File: src/rtl/fp_adder_arbiter.sv
// fp_adder_arbiter: round-robin sharing of one start/done fp_adder among NUM_REQ requesters.
// Optional WAIT-state watchdog enabled by defining FPA_ARB_TIMEOUT_EN.
module fp_adder_arbiter #(
  parameter int NUM_REQ        = 4,
  parameter int DATA_W         = 32,
  parameter int TIMEOUT_CYCLES = 64
) (
  input  logic                      clk,
  input  logic                      rst_n,
  input  logic [NUM_REQ-1:0]        req_valid,
  input  logic [NUM_REQ*DATA_W-1:0] req_a,
  input  logic [NUM_REQ*DATA_W-1:0] req_b,
  output logic [NUM_REQ-1:0]        req_ready,
  output logic [NUM_REQ-1:0]        rsp_valid,
  output logic [DATA_W-1:0]         rsp_result,
  output logic [DATA_W-1:0]         add_a,
  output logic [DATA_W-1:0]         add_b,
  output logic                      add_start,
  input  logic [DATA_W-1:0]         add_result,
  input  logic                      add_done,
  output logic                      busy,
  output logic                      timeout_err
);

  localparam int                 IDX_W     = (NUM_REQ > 1) ? $clog2(NUM_REQ) : 1;
  localparam logic [IDX_W:0]     NUM_REQ_W = (IDX_W+1)'(NUM_REQ);
  localparam logic [IDX_W-1:0]   LAST_IDX  = IDX_W'(NUM_REQ - 1);
  localparam logic [NUM_REQ-1:0] ONE_HOT0  = {{(NUM_REQ-1){1'b0}}, 1'b1};
  localparam logic [DATA_W-1:0]  QNAN      = DATA_W'(32'h7FC0_0000);

  typedef enum logic [1:0] {
    ST_IDLE  = 2'd0,
    ST_ISSUE = 2'd1,
    ST_WAIT  = 2'd2
  } state_t;

  state_t           state_q;
  logic [IDX_W-1:0] ptr_q;
  logic [IDX_W-1:0] gnt_q;
  logic [IDX_W-1:0] grant_idx_d;
  logic             grant_vld_d;
  logic [IDX_W:0]   cand_d;
  logic [IDX_W-1:0] ptr_next_d;
  logic             tmo_hit_d;

  // Round-robin search: first pending requester at ptr, ptr+1, ... modulo NUM_REQ.
  always_comb begin
    grant_vld_d = 1'b0;
    grant_idx_d = '0;
    cand_d      = '0;
    for (int k = 0; k < NUM_REQ; k++) begin
      cand_d = {1'b0, ptr_q} + (IDX_W+1)'(k);
      cand_d = (cand_d >= NUM_REQ_W) ? (cand_d - NUM_REQ_W) : cand_d;
      if (!grant_vld_d && req_valid[cand_d[IDX_W-1:0]]) begin
        grant_vld_d = 1'b1;
        grant_idx_d = cand_d[IDX_W-1:0];
      end else begin
        grant_idx_d = grant_idx_d;
      end
    end
  end

  assign ptr_next_d = (gnt_q == LAST_IDX) ? '0 : (gnt_q + IDX_W'(1));

`ifdef FPA_ARB_TIMEOUT_EN
  localparam int               TMO_W    = $clog2(TIMEOUT_CYCLES + 1);
  localparam logic [TMO_W-1:0] TMO_LAST = TMO_W'(TIMEOUT_CYCLES - 1);

  logic [TMO_W-1:0] tmo_cnt_q;
  logic             tmo_err_q;

  assign tmo_hit_d   = (state_q == ST_WAIT) && (tmo_cnt_q == TMO_LAST);
  assign timeout_err = tmo_err_q;

  // Watchdog: counts WAIT cycles of the current op; the error flag is sticky until reset.
  always_ff @(posedge clk or negedge rst_n) begin
    if (!rst_n) begin
      tmo_cnt_q <= '0;
      tmo_err_q <= 1'b0;
    end else begin
      if (state_q == ST_ISSUE) begin
        tmo_cnt_q <= '0;
      end else if (state_q == ST_WAIT && !add_done && !tmo_hit_d) begin
        tmo_cnt_q <= tmo_cnt_q + TMO_W'(1);
      end
      if (tmo_hit_d && !add_done) begin
        tmo_err_q <= 1'b1;
      end
    end
  end
`else
  // Watchdog disabled; TIMEOUT_CYCLES only keeps the parameter list build-independent.
  assign tmo_hit_d   = 1'b0 && (TIMEOUT_CYCLES > 0);
  assign timeout_err = 1'b0;
`endif

  // Arbitration FSM; every output is registered here.
  always_ff @(posedge clk or negedge rst_n) begin
    if (!rst_n) begin
      state_q    <= ST_IDLE;
      ptr_q      <= '0;
      gnt_q      <= '0;
      req_ready  <= '0;
      rsp_valid  <= '0;
      rsp_result <= '0;
      add_a      <= '0;
      add_b      <= '0;
      add_start  <= 1'b0;
      busy       <= 1'b0;
    end else begin
      req_ready <= '0;
      rsp_valid <= '0;
      add_start <= 1'b0;
      case (state_q)
        ST_IDLE: begin
          if (grant_vld_d) begin
            add_a     <= req_a[int'(grant_idx_d)*DATA_W +: DATA_W];
            add_b     <= req_b[int'(grant_idx_d)*DATA_W +: DATA_W];
            req_ready <= ONE_HOT0 << grant_idx_d;
            gnt_q     <= grant_idx_d;
            busy      <= 1'b1;
            state_q   <= ST_ISSUE;
          end
        end
        ST_ISSUE: begin
          add_start <= 1'b1;
          state_q   <= ST_WAIT;
        end
        ST_WAIT: begin
          if (add_done) begin
            rsp_result <= add_result;
            rsp_valid  <= ONE_HOT0 << gnt_q;
            ptr_q      <= ptr_next_d;
            busy       <= 1'b0;
            state_q    <= ST_IDLE;
          end else if (tmo_hit_d) begin
            rsp_result <= QNAN;
            rsp_valid  <= ONE_HOT0 << gnt_q;
            ptr_q      <= ptr_next_d;
            busy       <= 1'b0;
            state_q    <= ST_IDLE;
          end
        end
        default: begin
          busy    <= 1'b0;
          state_q <= ST_IDLE;
        end
      endcase
    end
  end

endmodule

File: config.mk
export PLATFORM = asap7
export DESIGN_NAME = fp_adder_arbiter
export DESIGN_NICKNAME = d
export VERILOG_FILES = /design/src/rtl/fp_adder_arbiter.sv
export SDC_FILE = /design/constraint.sdc
export NUM_CORES = 1
export LEC_CHECK = 0
export BUFFER_PORTS_ARGS = -buffer_cell BUFx3_ASAP7_75t_R
export CAP_MARGIN = 0
export CORE_MARGIN = 2
export CORE_UTILIZATION = 49
export CORNER = TC
export CTS_CLUSTER_DIAMETER = 25
export CTS_CLUSTER_SIZE = 40
export DETAILED_ROUTE_END_ITERATION = 10
export GPL_ROUTABILITY_DRIVEN = 0
export GPL_TIMING_DRIVEN = 0
export PLACE_DENSITY = 0.83
export REMOVE_ABC_BUFFERS = 1
export SYNTH_ARGS = -nofsm -noshare
export SYNTH_HDL_FRONTEND = slang
export SYNTH_SLANG_ARGS = --single-unit
File: constraint.sdc
# times in ps, capacitances in fF
create_clock -name clk -period 320 [get_ports clk]
set_input_delay 0 -clock clk [delete_from_list [all_inputs] [get_ports clk]]
set_output_delay 0 -clock clk [all_outputs]
set_load 2 [all_outputs]
==> run_results.csv, run 1 <==
group,metric,value,unit
synth,ys_seq_area_share,38.7,%
finish,design_area,192,um2
worst_setup_path,arrival,377,ps
synth,ys_warn_count,1,
synth,ys_types,28,
worst_setup_path,crit_top_cell,"BUFx6f",
global_route,grt_pass1_vias,11500,
worst_setup_path,timing.rr.start,"state_q[0]",
timing,fin_crit_sh,102,%
flow_run,drv_cap,0,
synth,ys_ff_latch,112,
timing,period_needed,325,ps
drt,via_count,14500,
floorplan,die_h,19.0,um
outcome,run_status,"finished, violations left",
timing,drv_slew,0,
synth,syn_area_per_cell,0.140,um2
finish,final_util,88.2,%
timing,skew,5.76,ps
finish,layout-drive-gt1-share,72.4,%
timing,finalHoldViolCount,0,
global_route,grt_pass1_wl,6.93,mm
timing,max_clock_freq,3.07,GHz
drt,m2Wirelength,1.38,mm
worst_setup_path,crit_start,"state_q[0]",
min_path,hp-class,"in -> reg",
worst_setup_path,crit_required,372,ps
drt,routed_via_density,7.74,
drt,wl_m3,2.60,mm
synth,async_flop_share,100,%
finish,syn2layout_area_growth,74.5,%
drt,wl_per_cell,3.13,um
floorplan,ios,402,
floorplan,die_width,19.0,um
drt,post-route-drc-count,0,
global_route,grt-ovfl-total,0,
timing,worstMarginPinSlew,240,ps
drt,highest_layer,"M6",
finish,final_nets,2060,
floorplan,die-area,360,um2
synth,synth_area,110,um2
cts,numCtsBuffers,9,
synth,synthFlopType,"DFFASRHQNx1",
place,place_inst,1338,
global_route,grt_usage,15.4,%
drt,antenna_left,0,
drt,wl_m4,1.34,mm
pwr,power.density,17300,mW/mm2
cts,path_clk_slew,35,ps
worst_setup_path,crit_family,"flip-flops",
min_path,hold_depth,4,
pwr,p_leak,158,nW
worst_setup_path,worstRegToRegCells,6,
drt,first_iter_violations,676,
timing,tns,-24.5,ps
cts,cts_sinks,112,
finish,regArea,42.5,um2
worst_setup_path,max_stage_delay,95,ps
synth,syn_inst,786,
place,io_buffers,400,
timing,setup_slack,-5.33,ps
worst_setup_path,start_kind,"flop",
timing,relSlewSlack,25.1,%
worst_setup_path,cp_slowest_cell,"DFFASRHQNx1",
finish,final_cell_mix,"496 x BUFx2, 414 x BUFx3, 137 x OA211x2, 117 x INVx1",
worst_setup_path,crit_path_cell_trace,"NAND3x2, BUFx6f, BUFx6f, BUFx10, AO221x1, OA22x2",
finish,multi_input_area,56.0,um2
floorplan,start_util,50.5,%
finish,fillers,617,
outcome,violations,"negative setup slack",
finish,stdcell_count,1878,
cts,h-tree-depth,3,
worst_setup_path,critPathMaxFanout,24,
floorplan,core,217,um2
global_route,grt_max_degree,68,
floorplan,fp-row-count,54,
worst_setup_path,path_depth,6,
timing,finalSetupViolCount,12,
finish,final_common_cell,"BUFx2",
worst_setup_path,crit_type,"reg -> reg",
cts,cts_root_buf,"BUFx4",
drt,routed_wirelength,5.88,mm
drt,dr.pass1.iters,4,
cts,cts_tree,"built",
cts,cts_buffer_depth,2,
place,hpwl,3.11,mm
finish,diodes,0,
timing,grt_setup_unrepaired,"yes",
worst_setup_path,path_buf_inv,3,
place,dpl_cell_area,150,um2
worst_setup_path,endpoint_kind,"flop",
min_path,holdCritStartpoint,"req_a[90]",
cts,clk_latency,70,ps
pwr,irDropWorstVdd,7.10,mV
[timing repair]
action	in CTS	in global routing
resized for setup	7	9
endpoints found under the hold margin	169	63
pin swaps	10	9
hold buffers	276	219
setup endpoints to repair	105	80
cloned	6	6
setup buffers	11	7
[layout make-up]
cell class,count,share of cell area (%)
multi-input cells,473,29.3
inverters,119,2.75
well taps,108,1.64
clock inverters,5,0.525
tie cells,113,2.58
clock buffers,11,0.624
repair buffers,937,40.5
flip-flops and latches,112,22.2
[sequential cells by signal (all words and copies together) (netlist names)]
register    count
busy            1
rsp_valid       4
add_b          32
rsp_result     32
req_ready       4
add_start       1
gnt_q           2
ptr_q           2
add_a          32
state_q         2
[stage by stage]
stage / power [mW] / hold slack, ps / setup slack (ps)
2_1_floorplan: 2.01 / -21.2 / -327
3_3_place_gp: 2.52 / 39.1 / -504
3_5_place_dp: 2.74 / 21.4 / -107
4_1_cts: 3.09 / -30.4 / 0.392
5_1_grt: 3.37 / -0.114 / -8.85
6_report: 3.31 / 2.68 / -5.33
[Yosys cell counts (10+ instances only)]
library cell	n	area, um2
AND2x2	33	2.89
AO21x1	37	3.24
AO221x1	40	5.83
AO32x1	26	3.03
BUFx2	69	5.03
BUFx3	10	0.875
BUFx6f	10	1.46
DFFASRHQNx1	112	42.5
INVx1	117	5.12
NAND2x1	30	2.62
OA211x2	133	15.5
OA21x2	75	7.65
OA22x2	39	5.69
OA31x2	25	5.47
[where the power goes]
part / switching [mW] / total [mW] / internal (mW)
Clock: 0.160 / 0.239 / 0.0793
Sequential: 0.110 / 0.819 / 0.709
Combinational: 1.09 / 2.26 / 1.17
[worst min-delay path, cell delays in order]
cell	delay, ps
BUFx3	14
OA211x2	33
OA21x2	24
OA31x2	23
[logic make-up after synthesis]
group,Yosys count,share of synthesized area [%]
AND/OR/NAND/NOR,83,6.73
flip-flops,112,38.7
AO/OA/AOI/OAI,380,42.9
other,2,0.0797
buffers and inverters,208,11.5
XOR/XNOR,1,0.146
[metal layers]
metal | track usage [%] | up-vias
M1 | - | 4743
M2 | 29.5 | 7028
M3 | 28.2 | 2309
M4 | 10.8 | 446
M5 | 8.08 | 10
M6 | 0 | 0
M7 | 0 | -
[path summary, 6_finish.rpt]
kind / slack (ps) / end
max: -5 / add_b[26]
min in group asynchronous: 13 / rsp_result[12]
max reg2reg: -5 / add_b[26]
max in group asynchronous: 228 / add_a[23]
min reg2reg: 69 / rsp_result[13]
min: 3 / add_a[26]
No activity file was read; power rests on OpenSTA's default activity.
==> run 2: changes to the inputs <==
--- a/config.mk
+++ b/config.mk
@@ -15,6 +15,7 @@
 export DETAILED_ROUTE_END_ITERATION = 10
 export GPL_ROUTABILITY_DRIVEN = 0
 export GPL_TIMING_DRIVEN = 0
+export MAX_ROUTING_LAYER = M5
 export PLACE_DENSITY = 0.83
 export REMOVE_ABC_BUFFERS = 1
 export SYNTH_ARGS = -nofsm -noshare
==> run 2 against run 1 <==
Net effect: the flow still finishes with violations (negative setup slack); routed wire length is 0.19% lower; clock-buffer cell count stayed put; die area stayed put; clock power hardly changed; sequential cell count stayed put; largest cell class unchanged; highest routed layer is now M5.
==> run_results.csv, run 2 (synthesized netlist as in run 1, its figures left out) <==
group,metric,value,unit
drt,post-route-drc-count,0,
place,io_buffers,400,
timing,grt_setup_unrepaired,"yes",
timing,skew,5.27,ps
cts,h-tree-depth,3,
floorplan,start_util,50.5,%
cts,cts_buffer_depth,2,
global_route,grt-ovfl-total,0,
cts,numCtsBuffers,9,
finish,final_cell_mix,"489 x BUFx2, 410 x BUFx3, 139 x OA211x2, 117 x INVx1",
floorplan,die_h,19.0,um
floorplan,ios,402,
pwr,power.density,17300,mW/mm2
pwr,finalPower,3.30,mW
min_path,hp-class,"in -> reg",
finish,final_nets,2048,
finish,final_common_cell,"BUFx2",
timing,max_clock_freq,3.09,GHz
floorplan,fp-row-count,54,
cts,path_clk_slew,37,ps
flow_run,drv_cap,0,
timing,period_needed,323,ps
cts,clk_latency,70,ps
drt,wl_m4,1.31,mm
outcome,run_status,"finished, violations left",
global_route,grt_usage,20.1,%
cts,cts_sinks,112,
global_route,grt_pass1_vias,11500,
worst_setup_path,crit_type,"reg -> reg",
timing,finalHoldViolCount,0,
finish,syn2layout_area_growth,73.5,%
drt,via_count,14800,
timing,setup_slack,-3.44,ps
worst_setup_path,arrival,377,ps
drt,wl_m3,2.59,mm
cts,cts_root_buf,"BUFx4",
timing,fin_crit_sh,101,%
floorplan,die_width,19.0,um
worst_setup_path,critPathMaxFanout,20,
floorplan,die-area,360,um2
place,place_inst,1338,
pwr,p_leak,157,nW
global_route,grt_pass1_wl,6.90,mm
timing,drv_slew,0,
cts,cts_tree,"built",
pwr,irDropWorstVdd,7.32,mV
timing,hold_slack,1.31,ps
drt,wl_per_cell,3.15,um
timing,finalSetupViolCount,9,
outcome,violations,"negative setup slack",
timing,worstMarginPinSlew,238,ps
finish,stdcell_count,1866,
finish,reg_top3,"add_a x32, add_b x32, rsp_result x32",
finish,layout-drive-gt1-share,72.2,%
drt,first_iter_violations,571,
global_route,grt_max_degree,68,
timing,relSlewSlack,25.5,%
drt,routed_via_density,7.93,
drt,dr.pass1.iters,5,
drt,highest_layer,"M5",
drt,m2Wirelength,1.43,mm
worst_setup_path,endpoint_kind,"flop",
place,hpwl,3.11,mm
worst_setup_path,crit_required,373,ps
finish,fillers,652,
finish,diodes,0,
worst_setup_path,start_kind,"flop",
drt,routed_wirelength,5.87,mm
floorplan,core,217,um2
drt,antenna_left,0,
[run 2: changes by cell type in the layout (fill, tap and decap cells not counted), moves of 2 or more]
| cell | delta |
|---|---|
| BUFx2 | -7 |
| BUFx3 | -4 |
| INVx3 | -2 |
| OA211x2 | +2 |
| BUFx4f | -2 |
[run 2: layer usage]
layer  up-vias  track usage (%)
M7           -                -
M1        4725                -
M3        2355             28.5
M4         469             10.2
M2        7242             30.1
M5           0             7.64
M6           0                -
[run 2: layout make-up]
type                       count  area (um2)  share of cell area, %
tie                          113        4.94                   2.59
timing repair buffer         923        76.3                   40.0
multi-input combinational    475        56.2                   29.5
inverter                     119        5.26                   2.76
clock inverter                 5        1.01                  0.528
tap                          108        3.15                   1.65
sequential                   112        42.5                   22.3
clock buffer                  11        1.20                  0.628
[run 2: per-stage QoR]
step	setup slack, ps	utilization [%]	area, um2	setup TNS, ps
final	-3.44	87.7	190	-10.1
after floorplan	-327	-	107	-18334
after global placement	-504	66.9	145	-29525
after detailed placement	-107	68.9	150	-6325
after global routing	-6.30	87.7	190	-48.5
after CTS	0.291	80.2	174	0
[run 2: worst paths after layout]
kind,start,endpoint,slack (ps),cells past startpoint
setup reg to reg,ptr_q[1],add_a[20],-3,7
hold / removal,req_a[10],add_a[10],1,5
min in group asynchronous,rst_n,rsp_result[12],11,7
setup / recovery,ptr_q[1],add_a[20],-3,7
max in group asynchronous,rst_n,add_a[23],223,8
hold reg to reg,rsp_result[27],rsp_result[27],70,2
[run 2: timing repair]
action / in CTS / in global routing
pin swaps: 10 / 6
resized for setup: 7 / 3
hold buffers: 276 / 212
setup endpoints to repair: 105 / 79
cloned: 6 / 5
endpoints found under the hold margin: 169 / 63
setup buffers: 11 / 3
[run 2: critical path, cell delays in order, from the launching register on]
cell         delay, ps
DFFASRHQNx1         79
BUFx6f              30
AO21x1              24
NAND2x1             16
OA211x2             64
AO221x1             45
BUFx2               21
OA22x2              20
[run 2: power by group]
part	total [mW]	switching, mW	internal [mW]
sequential	0.814	0.105	0.709
combinational	2.25	1.09	1.15
clock	0.236	0.157	0.0792
==> run 3: changes to the inputs <==
--- a/config.mk
+++ b/config.mk
@@ -8,7 +8,7 @@
 export BUFFER_PORTS_ARGS = -buffer_cell BUFx3_ASAP7_75t_R
 export CAP_MARGIN = 0
 export CORE_MARGIN = 2
-export CORE_UTILIZATION = 49
+export CORE_UTILIZATION = 44
 export CORNER = TC
 export CTS_CLUSTER_DIAMETER = 25
 export CTS_CLUSTER_SIZE = 40
@@ -16,7 +16,7 @@
 export GPL_ROUTABILITY_DRIVEN = 0
 export GPL_TIMING_DRIVEN = 0
 export MAX_ROUTING_LAYER = M5
-export PLACE_DENSITY = 0.83
+export PLACE_DENSITY = 0.79
 export REMOVE_ABC_BUFFERS = 1
 export SYNTH_ARGS = -nofsm -noshare
 export SYNTH_HDL_FRONTEND = slang
==> constraint.sdc (replaced) <==
# times in ps, capacitances in fF
create_clock -name clk -period 280 [get_ports clk]
set_input_delay 0 -clock clk [delete_from_list [all_inputs] [get_ports clk]]
set_output_delay 0 -clock clk [all_outputs]
set_load 2 [all_outputs]
==> run 3 against run 2 <==
Net effect: the run still ends with negative setup slack unresolved; sequential share of layout area down 0.92 points; utilization down 5.5 points; sequential cell count unchanged; power up 20%; critical path depth up 2; sequential power up 14%; combinational power up 23%; register-to-register slack worse by 25 ps; non-clock buffer count up 59; first-iteration DRC count up 1.9%; die area up 8.9%.
==> run_results.csv, run 3 (synthesized netlist as in run 1, its figures left out) <==
group,metric,value,unit
timing,skew,6.71,ps
worst_setup_path,arrival,375,ps
drt,wl_per_cell,3.17,um
global_route,grt_pass1_wl,7.28,mm
timing,relSlewSlack,26.2,%
finish,diodes,0,
cts,cts_root_buf,"BUFx4",
pwr,power.density,19900,mW/mm2
cts,cts_buffer_depth,2,
drt,routed_via_density,7.73,
worst_setup_path,start_kind,"flop",
floorplan,start_util,45.4,%
finish,reg_top3,"add_a x32, add_b x32, rsp_result x32",
drt,post-route-drc-count,0,
finish,syn2layout_area_growth,81.0,%
global_route,grt_busiest_layer,"M2",
cts,cts_tree,"built",
finish,layout-drive-gt1-share,73.5,%
min_path,hp-class,"in -> reg",
floorplan,fp-row-count,57,
floorplan,core,242,um2
global_route,grt_util_m2,29.4,%
finish,final_util,82.2,%
timing,period_needed,308,ps
worst_setup_path,crit_type,"reg -> reg",
finish,design_area,199,um2
drt,routed_wirelength,6.15,mm
cts,h-tree-depth,3,
place,dpl_cell_area,150,um2
place,io_buffers,400,
worst_setup_path,endpoint_kind,"flop",
global_route,grt_max_degree,70,
timing,finalHoldViolCount,0,
outcome,run_status,"finished, violations left",
floorplan,die_h,19.8,um
pwr,finalPower,3.95,mW
timing,grt_setup_unrepaired,"yes",
finish,final_common_cell,"BUFx2",
drt,dr.pass1.iters,4,
global_route,grt-ovfl-total,0,
timing,fin_crit_sh,110,%
finish,final_cell_mix,"515 x BUFx2, 423 x BUFx3, 144 x OA211x2, 116 x INVx1",
timing,finalSetupViolCount,64,
cts,numCtsBuffers,9,
floorplan,die_width,19.8,um
timing,hold_slack,2.25,ps
pwr,irDropWorstVdd,9.12,mV
cts,path_clk_slew,38,ps
place,place_inst,1345,
drt,via_count,15000,
floorplan,ios,402,
global_route,grtUsagem3,29.1,%
worst_setup_path,critPathMaxFanout,6,
timing,drv_slew,0,
floorplan,die-area,392,um2
place,hpwl,3.14,mm
place,place_ws,-148,ps
pwr,p_leak,168,nW
worst_setup_path,crit_required,347,ps
timing,max_clock_freq,3.24,GHz
finish,final_nets,2114,
timing,setup_slack,-28.3,ps
global_route,grt_pass1_vias,11700,
drt,antenna_left,0,
finish,stdcell_count,1938,
cts,cts_sinks,112,
cts,clk_latency,71,ps
flow_run,drv_cap,0,
drt,first_iter_violations,582,
timing,worstMarginPinSlew,236,ps
global_route,grt_usage,19.9,%
outcome,violations,"negative setup slack",
timing,tns,-1330,ps
global_route,use_m4,9.76,%
-- run 3: what timing repair did --
action / 4_1_cts / 5_1_grt
endpoints found under the hold margin: 180 / 68
gates resized for setup: 37 / 17
hold buffers: 284 / 231
cloned: 20 / 5
endpoints found under the setup margin: 106 / 85
setup buffers: 32 / 6
pin swaps: 31 / 25
-- run 3: cell type report --
cell class / count / area, um2
Clock buffer: 9 / 0.919
Clock inverter: 7 / 1.44
Fill cell: 765 / 43.1
Inverter: 119 / 5.35
Multi-Input combinational cell: 482 / 57.1
Sequential cell: 112 / 42.5
Tap cell: 114 / 3.32
Tie cell: 113 / 4.94
Timing Repair Buffer: 982 / 83.2
-- run 3: final timing paths --
path                       cells after the start        endpoint            from  slack (ps)
max in group asynchronous                      6       add_b[13]           rst_n         220
max                                            9       add_b[29]        ptr_q[1]         -28
min                                            5        add_b[3]       req_b[35]           2
max reg2reg                                    9       add_b[29]        ptr_q[1]         -28
min reg2reg                                    2  rsp_result[14]  rsp_result[14]          69
min in group asynchronous                      5   rsp_result[1]           rst_n           8
-- run 3: worst max-delay path: stages, from the launching register on --
cell         delay [ps]
DFFASRHQNx1          66
BUFx6f               23
BUFx6f               18
OAI21x1               9
AO221x2              49
BUFx6f               27
BUFx6f               21
OA211x2              35
OA21x2               25
OA22x2               27
-- run 3: layer usage --
metal	routed length (um)	part of all wire, %	vias to the layer above
M2	1510	24	7365
M3	2790	45	2320
M4	1310	21	427
M7	0	0	-
M5	542	8.8	0
M6	0	0	0
M1	-	-	4875
-- run 3: where the power goes --
group,internal (mW),switching (mW),total (mW)
registers,0.809,0.115,0.924
clock network,0.0787,0.193,0.272
logic,1.45,1.30,2.76
total,2.34,1.61,3.95
